<file path="src/rtl/nx_ram_pkg.sv">
// Shared types and defaults for the nx_ram port arbiter and its clients.
package nx_ram_pkg;

  localparam int unsigned NX_RAM_ADDRESS_WIDTH = 10;
  localparam int unsigned NX_RAM_DATA_WIDTH    = 36;

  typedef enum logic [1:0] {
    IDLE = 2'd0,
    RESP = 2'd1,
    HOLD = 2'd2
  } nx_ram_arb_state_t;

  // Round-robin successor of a granted index, wrapping at n-1.
  function automatic int unsigned rr_next(input int unsigned idx, input int unsigned n);
    return (idx + 1 >= n) ? 0 : idx + 1;
  endfunction

endpackage

</file>
<file path="src/rtl/nx_rr_arbiter.sv">
// Combinational round-robin pick: first set request at or above ptr, wrapping at N-1.
// Zero latency; callers apply their own stall by masking the result.
module nx_rr_arbiter #(
  parameter int N = 2,
  parameter int W = (N > 1) ? $clog2(N) : 1
) (
  input  logic [N-1:0] req,
  input  logic [W-1:0] ptr,
  output logic [N-1:0] gnt,
  output logic [W-1:0] idx,
  output logic         any
);

  logic [W-1:0] cand;

  always_comb begin
    gnt  = '0;
    idx  = '0;
    any  = 1'b0;
    cand = '0;
    for (int k = 0; k < N; k++) begin
      cand = W'((int'(ptr) + k) % N);
      if (!any && req[cand]) begin
        any       = 1'b1;
        gnt[cand] = 1'b1;
        idx       = cand;
      end
    end
  end

endmodule

</file>
<file path="src/rtl/nx_ram_arbiter.sv">
// Round-robin share of one nx_ram port; read data returns one cycle after accept.
// A stalled response is parked in hold_q and blocks new grants until it is taken.
module nx_ram_arbiter
  import nx_ram_pkg::*;
#(
  parameter int ADDRESS_WIDTH = NX_RAM_ADDRESS_WIDTH,
  parameter int DATA_WIDTH    = NX_RAM_DATA_WIDTH,
  parameter int REQUESTERS    = 2
) (
  input  logic                                     clk_i,
  input  logic                                     rst_i,
  input  logic [REQUESTERS-1:0]                    req_valid_i,
  output logic [REQUESTERS-1:0]                    req_ready_o,
  input  logic [REQUESTERS-1:0][ADDRESS_WIDTH-1:0] req_addr_i,
  input  logic [REQUESTERS-1:0]                    req_wr_en_i,
  input  logic [REQUESTERS-1:0][DATA_WIDTH-1:0]    req_wr_data_i,
  output logic [REQUESTERS-1:0]                    rsp_valid_o,
  input  logic [REQUESTERS-1:0]                    rsp_ready_i,
  output logic [DATA_WIDTH-1:0]                    rsp_data_o,
  output logic                                     ram_en_o,
  output logic                                     ram_wr_en_o,
  output logic [ADDRESS_WIDTH-1:0]                 ram_addr_o,
  output logic [DATA_WIDTH-1:0]                    ram_wr_data_o,
  input  logic [DATA_WIDTH-1:0]                    ram_rd_data_i
);

  localparam int RQ_W = $clog2(REQUESTERS);

  nx_ram_arb_state_t     state_q;
  logic [RQ_W-1:0]       own_q;
  logic [RQ_W-1:0]       rr_q;
  logic [DATA_WIDTH-1:0] hold_q;

  logic [REQUESTERS-1:0] pick_oh;
  logic [RQ_W-1:0]       pick_idx;
  logic                  pick_any;
  logic                  own_rdy;
  logic                  grant_ok;
  logic                  grant;
  logic                  grant_wr;
  logic                  grant_rd;
  logic                  rsp_active;

  nx_rr_arbiter #(
    .N (REQUESTERS),
    .W (RQ_W)
  ) u_rr (
    .req (req_valid_i),
    .ptr (rr_q),
    .gnt (pick_oh),
    .idx (pick_idx),
    .any (pick_any)
  );

  // In RESP the owner's ready feeds straight into the next grant decision.
  assign own_rdy  = rsp_ready_i[own_q];
  assign grant_ok = rst_i && ((state_q == IDLE) || (state_q == RESP && own_rdy));
  assign grant    = grant_ok && pick_any;
  assign grant_wr = grant && req_wr_en_i[pick_idx];
  assign grant_rd = grant && !req_wr_en_i[pick_idx];

  assign req_ready_o   = grant ? pick_oh : '0;
  assign ram_en_o      = grant;
  assign ram_wr_en_o   = grant_wr;
  assign ram_addr_o    = grant ? req_addr_i[pick_idx] : '0;
  assign ram_wr_data_o = grant ? req_wr_data_i[pick_idx] : '0;

  assign rsp_active = rst_i && (state_q != IDLE);

  always_comb begin
    rsp_valid_o = '0;
    rsp_data_o  = '0;
    if (rsp_active) begin
      rsp_valid_o[own_q] = 1'b1;
      rsp_data_o         = (state_q == HOLD) ? hold_q : ram_rd_data_i;
    end
  end

  always_ff @(posedge clk_i or negedge rst_i) begin
    if (!rst_i) begin
      rr_q <= '0;
    end else if (grant) begin
      rr_q <= RQ_W'(rr_next(32'(pick_idx), REQUESTERS));
    end
  end

  always_ff @(posedge clk_i or negedge rst_i) begin
    if (!rst_i) begin
      state_q <= IDLE;
      own_q   <= '0;
      hold_q  <= '0;
    end else begin
      case (state_q)
        IDLE: begin
          if (grant_rd) begin
            own_q   <= pick_idx;
            state_q <= RESP;
          end
        end
        RESP: begin
          if (own_rdy) begin
            if (grant_rd) begin
              own_q   <= pick_idx;
              state_q <= RESP;
            end else begin
              state_q <= IDLE;
            end
          end else begin
            // RAM output is only valid for one cycle; park it before it changes.
            hold_q  <= ram_rd_data_i;
            state_q <= HOLD;
          end
        end
        HOLD: begin
          if (own_rdy) begin
            state_q <= IDLE;
          end
        end
        default: begin
          state_q <= IDLE;
        end
      endcase
    end
  end

endmodule

</file>
<file path="config.mk">
export PLATFORM = asap7
export DESIGN_NAME = nx_ram_arbiter
export DESIGN_NICKNAME = d
export VERILOG_FILES = /design/src/rtl/nx_ram_pkg.sv /design/src/rtl/nx_rr_arbiter.sv /design/src/rtl/nx_ram_arbiter.sv
export SDC_FILE = /design/constraint.sdc
export NUM_CORES = 1
export LEC_CHECK = 0
export BUFFER_PORTS_ARGS = -buffer_cell BUFx2_ASAP7_75t_R
export CAP_MARGIN = 0
export CORE_ASPECT_RATIO = 1.1
export CORE_MARGIN = 1.5
export CORE_UTILIZATION = 47
export CORNER = TC
export DETAILED_ROUTE_END_ITERATION = 10
export PLACE_DENSITY = 0.84
export REMOVE_ABC_BUFFERS = 1
export SETUP_SLACK_MARGIN = 10.0
export SYNTH_ARGS = -nofsm -noshare
export SYNTH_HDL_FRONTEND = slang
export SYNTH_HIERARCHICAL = 1
export SYNTH_MINIMUM_KEEP_SIZE = 0
export SYNTH_SLANG_ARGS = --single-unit
</file>
<file path="constraint.sdc">
# times in ps, capacitances in fF
create_clock -name clk_i -period 355 [get_ports clk_i]
set_input_delay 53.25 -clock clk_i [delete_from_list [all_inputs] [get_ports clk_i]]
set_output_delay 53.25 -clock clk_i [all_outputs]
set_load 5 [all_outputs]
</file>
==> flow_metrics.py, run 1 <==
metrics = {
    "run_status": {
        "status": "finished clean",
    },
    "worst_setup_path": {
        "required_ps": 302,
        "start_kind": "register",
        "path_class": "register to output pin",
        "critPathArrivalTime_ps": 298,
        "worst-path-max-fanout": 12,
        "end_kind": "output pin",
    },
    "logic_synthesis": {
        "ys_types": 24,
        "ys_async_sr_fraction_pct": 100,
        "synth_comb_area_leader": "compound AO/OA/AOI/OAI gates",
        "synth_top_area_share_pct": 29.2,
        "synthSimpleGateAreaFrac_pct": 30.5,
        "synth-warning-count": 33,
        "avgSynthCellArea_sq_um": 0.119,
        "synth_xor_xnor_area_share_pct": 0.309,
        "yosysTopAreaCell": "DFFASRHQNx1",
        "ys.flop_type": "DFFASRHQNx1",
        "synth_seq_cells": 40,
        "mappedNetlistArea_sq_um": 51.9,
        "synth_fa_ha_area_share_pct": 0,
        "synth_area_leaders": "DFFASRHQNx1 29%, AND2x2 23%, AO21x1 11%, AOI21x1 8.5%, OA21x2 7.5%",
        "synthTopCellsByCount": "134 x AND2x2, 64 x AO21x1, 40 x DFFASRHQNx1",
        "yosys.cell_count.top_type": "AND2x2",
        "synth_compound_area_share_pct": 31.7,
        "synthCells": 436,
        "yosysSeqAreaShare_pct": 29.2,
    },
    "sta": {
        "post-route-min-period_ps": 351,
        "finClkSkew_ps": 3.18,
        "hold_viol": 0,
        "period_share_pct": 98.9,
        "setup_viol": 0,
        "slew_viol_final": 0,
        "max_freq_mhz": 2850,
        "worst_pin_slew_ps": 151,
        "whs_ps": 16.5,
        "grt_setup_unrepaired": "yes",
        "timing.slew.headroom_pct": 52.7,
    },
    "route": {
        "drt-pass1-iter-count": 3,
        "drt_first_iter_violations": 95,
        "wl_microns": 1690,
        "vias_per_cell": 6.48,
        "wl_per_cell_microns": 2.19,
        "wl_m3_microns": 741,
        "ant_nets": 0,
        "route.m4.wl_microns": 389,
        "wl_m2_microns": 495,
        "via_count": 4999,
        "drc": 0,
    },
    "cells_and_area": {
        "regArea_sq_um": 15.2,
        "final_core_util_pct": 71.5,
        "syn2layout_area_growth_pct": 48.6,
        "n_antenna_cell": 0,
        "drive_gt1_share_pct": 67.0,
        "fill_cells": 551,
        "multi_input_area_sq_um": 33.2,
        "nets": 826,
    },
    "floorplanning": {
        "dieArea_sq_um": 183,
        "initial_utilization_pct": 48.1,
        "dieHeight_microns": 14.0,
        "rows": 40,
        "io_pins": 224,
        "core_area_sq_um": 108,
        "fp.dieW_microns": 13.0,
    },
    "power": {
        "seqPwrFrac_pct": 28.4,
        "leakagePower_nw": 75.1,
        "ir_worst_vdd_mv": 5.62,
        "swShare_pct": 41.6,
        "p_sw_uw": 416,
        "combPwrFrac_pct": 63.1,
        "internal_power_uw": 584,
        "clockPowerShare_pct": 8.5,
        "pwr_density_cell_nw_per_um2": 13000,
    },
    "place": {
        "finalWeightedCongestion": 0.641,
        "hpwl_microns": 1240,
        "portBuffers": 223,
    },
    "clocking": {
        "cts-root-buf": "BUFx4",
        "numCtsBuffers": 5,
        "clock_path_buffers": 2,
        "h-tree-depth": 2,
        "path_clk_slew_ps": 24,
        "cts.sinks": 40,
        "cts_tree": "built",
        "hold_buffers": 0,
        "clock_latency_ps": 56,
    },
    "global_route": {
        "grt_pass1_vias": 4789,
        "track_usage_pct": 10.6,
        "grt_pass1_wl_microns": 2490,
        "overflow": 0,
        "grt_max_degree": 41,
    },
    "job": {
        "cap_viol_max_count": 0,
    },
    "hold_path": {
        "hold_class": "primary input to register",
    },
}
-- sequential cells by signal, indices dropped and copies added, names as in the netlist --
name / flops
state_q: 2
rr_q: 1
own_q: 1
hold_q: 36
-- power groups by stage --
| stage | Combinational (mW) | Sequential, mW | Clock (mW) |
|---|---|---|---|
| 2_1_floorplan | 0.403 | 0.302 | 0 |
| 3_3_place_gp | 0.531 | 0.285 | 0 |
| 3_5_place_dp | 0.537 | 0.288 | 0 |
| 4_1_cts | 0.581 | 0.283 | 0.0866 |
| 5_1_grt | 0.656 | 0.288 | 0.0904 |
| 6_report | 0.631 | 0.284 | 0.0850 |
-- final timing paths --
path	startpoint	to	slack, ps	depth (start not counted)
worst max-delay path	rr_q	ram_wr_data_o[9]	4	7
worst min-delay path	ram_rd_data_i[13]	hold_q[13]	16	2
worst max register to register	state_q[0]	hold_q[35]	79	5
worst min register to register	hold_q[15]	hold_q[15]	73	2
max in group asynchronous	rst_i	hold_q[30]	290	2
min in group asynchronous	rst_i	hold_q[21]	35	2
-- cell families (layout without fill, tap and decap cells) --
logic type | Yosys count | count (layout)
simple gates | 179 | 179
buf+inv | 51 | 266
other cells | 1 | 40
flops | 40 | 40
xor+xnor | 1 | 1
compound gates | 164 | 165
-- placed cells by master (no fill, tap or decap) --
master,Yosys,routed
OR3x2,0,1
OR3x1,4,3
BUFx12f,1,6
NAND2x1,3,2
BUFx10,0,1
BUFx2,23,170
OA21x2,38,39
DFFASRHQNx1,40,40
NOR2x2,1,2
OA211x2,2,2
OR2x4,1,1
INVx3,1,2
OAI21x1,1,1
AND2x4,1,11
XOR2x2,1,1
BUFx4,0,5
BUFx6f,7,41
INVx2,1,3
AND2x2,134,124
BUFx16f,0,1
NOR2x1,35,34
INVx4,0,1
INVx1,9,6
AO22x2,1,1
NAND2x2,0,1
AO21x1,64,64
AOI21x1,38,38
BUFx3,9,18
BUFx4f,0,11
AO21x2,20,20
TIEHIx1,1,40
BUFx5,0,1
-- layer usage --
metal | vias up | track usage, % | part of all wire [%]
M3 | 455 | 19.6 | 44
M7 | - | 0 | 0
M6 | 0 | 0 | 0
M2 | 2574 | 20.0 | 29
M4 | 74 | 10.6 | 23
M5 | 0 | 2.69 | 3.6
M1 | 1896 | - | -
-- repair_timing --
| item | CTS | global route |
|---|---|---|
| gates resized for setup | 54 | 140 |
| setup buffers | 4 | 1 |
| endpoints found under the setup margin | 78 | 85 |
| gates cloned | 8 | 2 |
| pin swaps | 2 | 9 |
| hold endpoints to repair | 0 | 0 |
-- stage by stage --
| stage | instance area [sq um] | TNS [ps] | total power [mW] | setup WS (ps) | std cells |
|---|---|---|---|---|---|
| after global routing | 77.1 | -29.6 | 1.03 | -2.94 | 771 |
| after detailed placement | 69.5 | 0 | 0.825 | 38.7 | 748 |
| after CTS | 72.9 | 0 | 0.950 | 3.49 | 768 |
| final | 77.1 | 0 | 1.00 | 4.08 | 771 |
| after floorplan | 49.8 | -19304 | 0.704 | -319 | 435 |
| after global placement | 69.5 | 0 | 0.816 | 42.5 | 748 |
-- layout make-up --
class / count / area share, %
Tie cell: 40 / 2.27
Clock inverter: 1 / 0.0946
Sequential cell: 40 / 19.7
Tap cell: 80 / 3.03
Timing Repair Buffer: 247 / 30.0
Clock buffer: 7 / 1.02
Multi-Input combinational cell: 345 / 43.1
Inverter: 11 / 0.775
-- critical path: stages, from the launching register on --
cell and delay, ps:
DFFASRHQNx1 64, INVx2 15, OA21x2 40, INVx4 21, BUFx6f 26, AO21x1 24
AND2x2 19, BUFx2 27
(Power assumes the default switching activity.)
==> inputs of run 2 (changes only) <==
- ABC_CLOCK_PERIOD_IN_PS: not set -> 355
- REMOVE_ABC_BUFFERS: 1 -> not set
==> flow_metrics.py, run 2 (synthesized netlist as in run 1, its figures left out) <==
metrics = {
    "run_status": {
        "status": "finished clean",
    },
    "worst_setup_path": {
        "r2r_cells": 6,
        "r2r-start": "state_q[0]",
        "worst-path-max-fanout": 25,
        "end_kind": "output pin",
        "endpoint": "ram_wr_data_o[14]",
        "required_ps": 302,
        "reg2reg_to": "hold_q[11]",
        "critPathArrivalTime_ps": 299,
        "r2r_setup_slack_ps": 60,
        "start_kind": "register",
        "startpoint": "rr_q",
        "path_class": "register to output pin",
    },
    "sta": {
        "period_share_pct": 99.2,
        "worst_pin_slew_ps": 159,
        "timing.final.ws_setup_ps": 2.72,
        "post-route-min-period_ps": 352,
        "hold_viol": 0,
        "slew_viol_final": 0,
        "setup_viol": 0,
        "finClkSkew_ps": 3.05,
        "grt_setup_unrepaired": "yes",
        "timing.slew.headroom_pct": 50.2,
        "max_freq_mhz": 2840,
        "whs_ps": 17.0,
    },
    "route": {
        "drt_first_iter_violations": 94,
        "wl_m2_microns": 513,
        "wl_per_cell_microns": 2.22,
        "vias_per_cell": 6.49,
        "drt-pass1-iter-count": 4,
        "wl_m3_microns": 765,
        "route.m4.wl_microns": 366,
        "drc": 0,
        "ant_nets": 0,
        "wl_microns": 1720,
        "via_count": 5020,
        "routed.top_layer": "M5",
    },
    "clocking": {
        "clock_path_buffers": 2,
        "h-tree-depth": 2,
        "numCtsBuffers": 5,
        "cts_tree": "built",
        "cts-root-buf": "BUFx4",
        "clock_latency_ps": 56,
        "cts.sinks": 40,
        "path_clk_slew_ps": 23,
    },
    "global_route": {
        "grt_max_degree": 50,
        "track_usage_pct": 9.85,
        "overflow": 0,
        "grt_pass1_vias": 4682,
        "grt_pass1_wl_microns": 2340,
    },
    "power": {
        "combPwrFrac_pct": 62.8,
        "seqPwrFrac_pct": 28.8,
        "p_total_uw": 981,
        "clockPowerShare_pct": 8.4,
        "pwr_density_cell_nw_per_um2": 12800,
        "ir_worst_vdd_mv": 5.95,
        "swShare_pct": 41.9,
        "p_sw_uw": 412,
        "internal_power_uw": 570,
        "leakagePower_nw": 72.0,
    },
    "place": {
        "finalWeightedCongestion": 0.660,
        "portBuffers": 223,
        "dp_cells": 750,
        "hpwl_microns": 1230,
        "dpl_worst_slack_ps": 31.5,
    },
    "cells_and_area": {
        "final_core_util_pct": 70.9,
        "largestRegisters": "hold_q x36, state_q x2",
        "n_antenna_cell": 0,
        "instances_no_fill": 773,
        "fill_cells": 518,
        "nets": 829,
        "layout_commonest_cell": "BUFx2",
        "regMostFlops": "hold_q",
        "mostFrequentLayoutCells": "183 x BUFx2, 109 x AND2x2, 64 x AO21x1",
        "syn2layout_area_growth_pct": 47.4,
        "largest_reg_flops": 36,
        "drive_gt1_share_pct": 66.8,
    },
    "floorplanning": {
        "io_pins": 224,
        "dieHeight_microns": 14.0,
        "initial_utilization_pct": 48.1,
        "dieArea_sq_um": 183,
        "fp.dieW_microns": 13.0,
        "core_area_sq_um": 108,
        "rows": 40,
    },
    "hold_path": {
        "hold_class": "primary input to register",
    },
    "job": {
        "cap_viol_max_count": 0,
    },
}
[run 2: through the flow]
step,area (sq um),setup TNS (ps)
after global placement,69.7,0
after detailed placement,69.7,0
final,76.5,0
after CTS,71.6,0
after floorplan,53.6,0
after global routing,76.5,-7.09
[run 2: how the worst min path moves through the flow]
| stage | end | from | slack (ps) | depth (start not counted) |
|---|---|---|---|---|
| floorplan | hold_q[0] | rst_i | 32 | 0 |
| global placement | hold_q[15] | hold_q[15] | 73 | 2 |
| detailed placement | hold_q[15] | hold_q[15] | 74 | 2 |
| CTS | hold_q[16] | ram_rd_data_i[16] | 16 | 2 |
| global route | hold_q[15] | ram_rd_data_i[15] | 15 | 2 |
| finish | hold_q[16] | ram_rd_data_i[16] | 17 | 2 |
[run 2: metal layers]
layer | vias up | track usage (%)
M4 | 92 | 10.3
M7 | - | 0
M1 | 1899 | -
M5 | 0 | 2.69
M3 | 474 | 17.8
M6 | 0 | 0
M2 | 2555 | 18.4
[run 2: power by group through the flow]
stage	Clock, mW	Sequential (mW)	Combinational (mW)
after CTS	0.0828	0.283	0.557
after detailed placement	0	0.288	0.539
final	0.0823	0.283	0.616
after floorplan	0	0.281	0.451
after global routing	0.0865	0.287	0.640
after global placement	0	0.285	0.532
[run 2: critical path: stages (launching register included)]
cell,delay (ps)
DFFASRHQNx1,62
INVx2,13
OA21x2,38
BUFx12f,30
AND2x2,26
AO21x1,26
AND2x2,23
BUFx4f,21
[run 2: final cells by class]
type                            count  area [sq um]  share of cell area, %
Multi-Input combinational cell    344          33.9                   44.3
Timing Repair Buffer              251          22.0                   28.7
Sequential cell                    40          15.2                   19.8
Tap cell                           80          2.33                   3.05
Tie cell                           40          1.75                   2.29
Clock buffer                        7         0.787                   1.03
Inverter                           11         0.598                  0.782
[run 2: timing repair]
action	CTS	global route
cloned	0	5
resized for setup	14	138
pin swaps	2	8
endpoints found under the setup margin	85	85
hold buffers	0	0
setup buffers	6	5
hold endpoints to repair	0	0
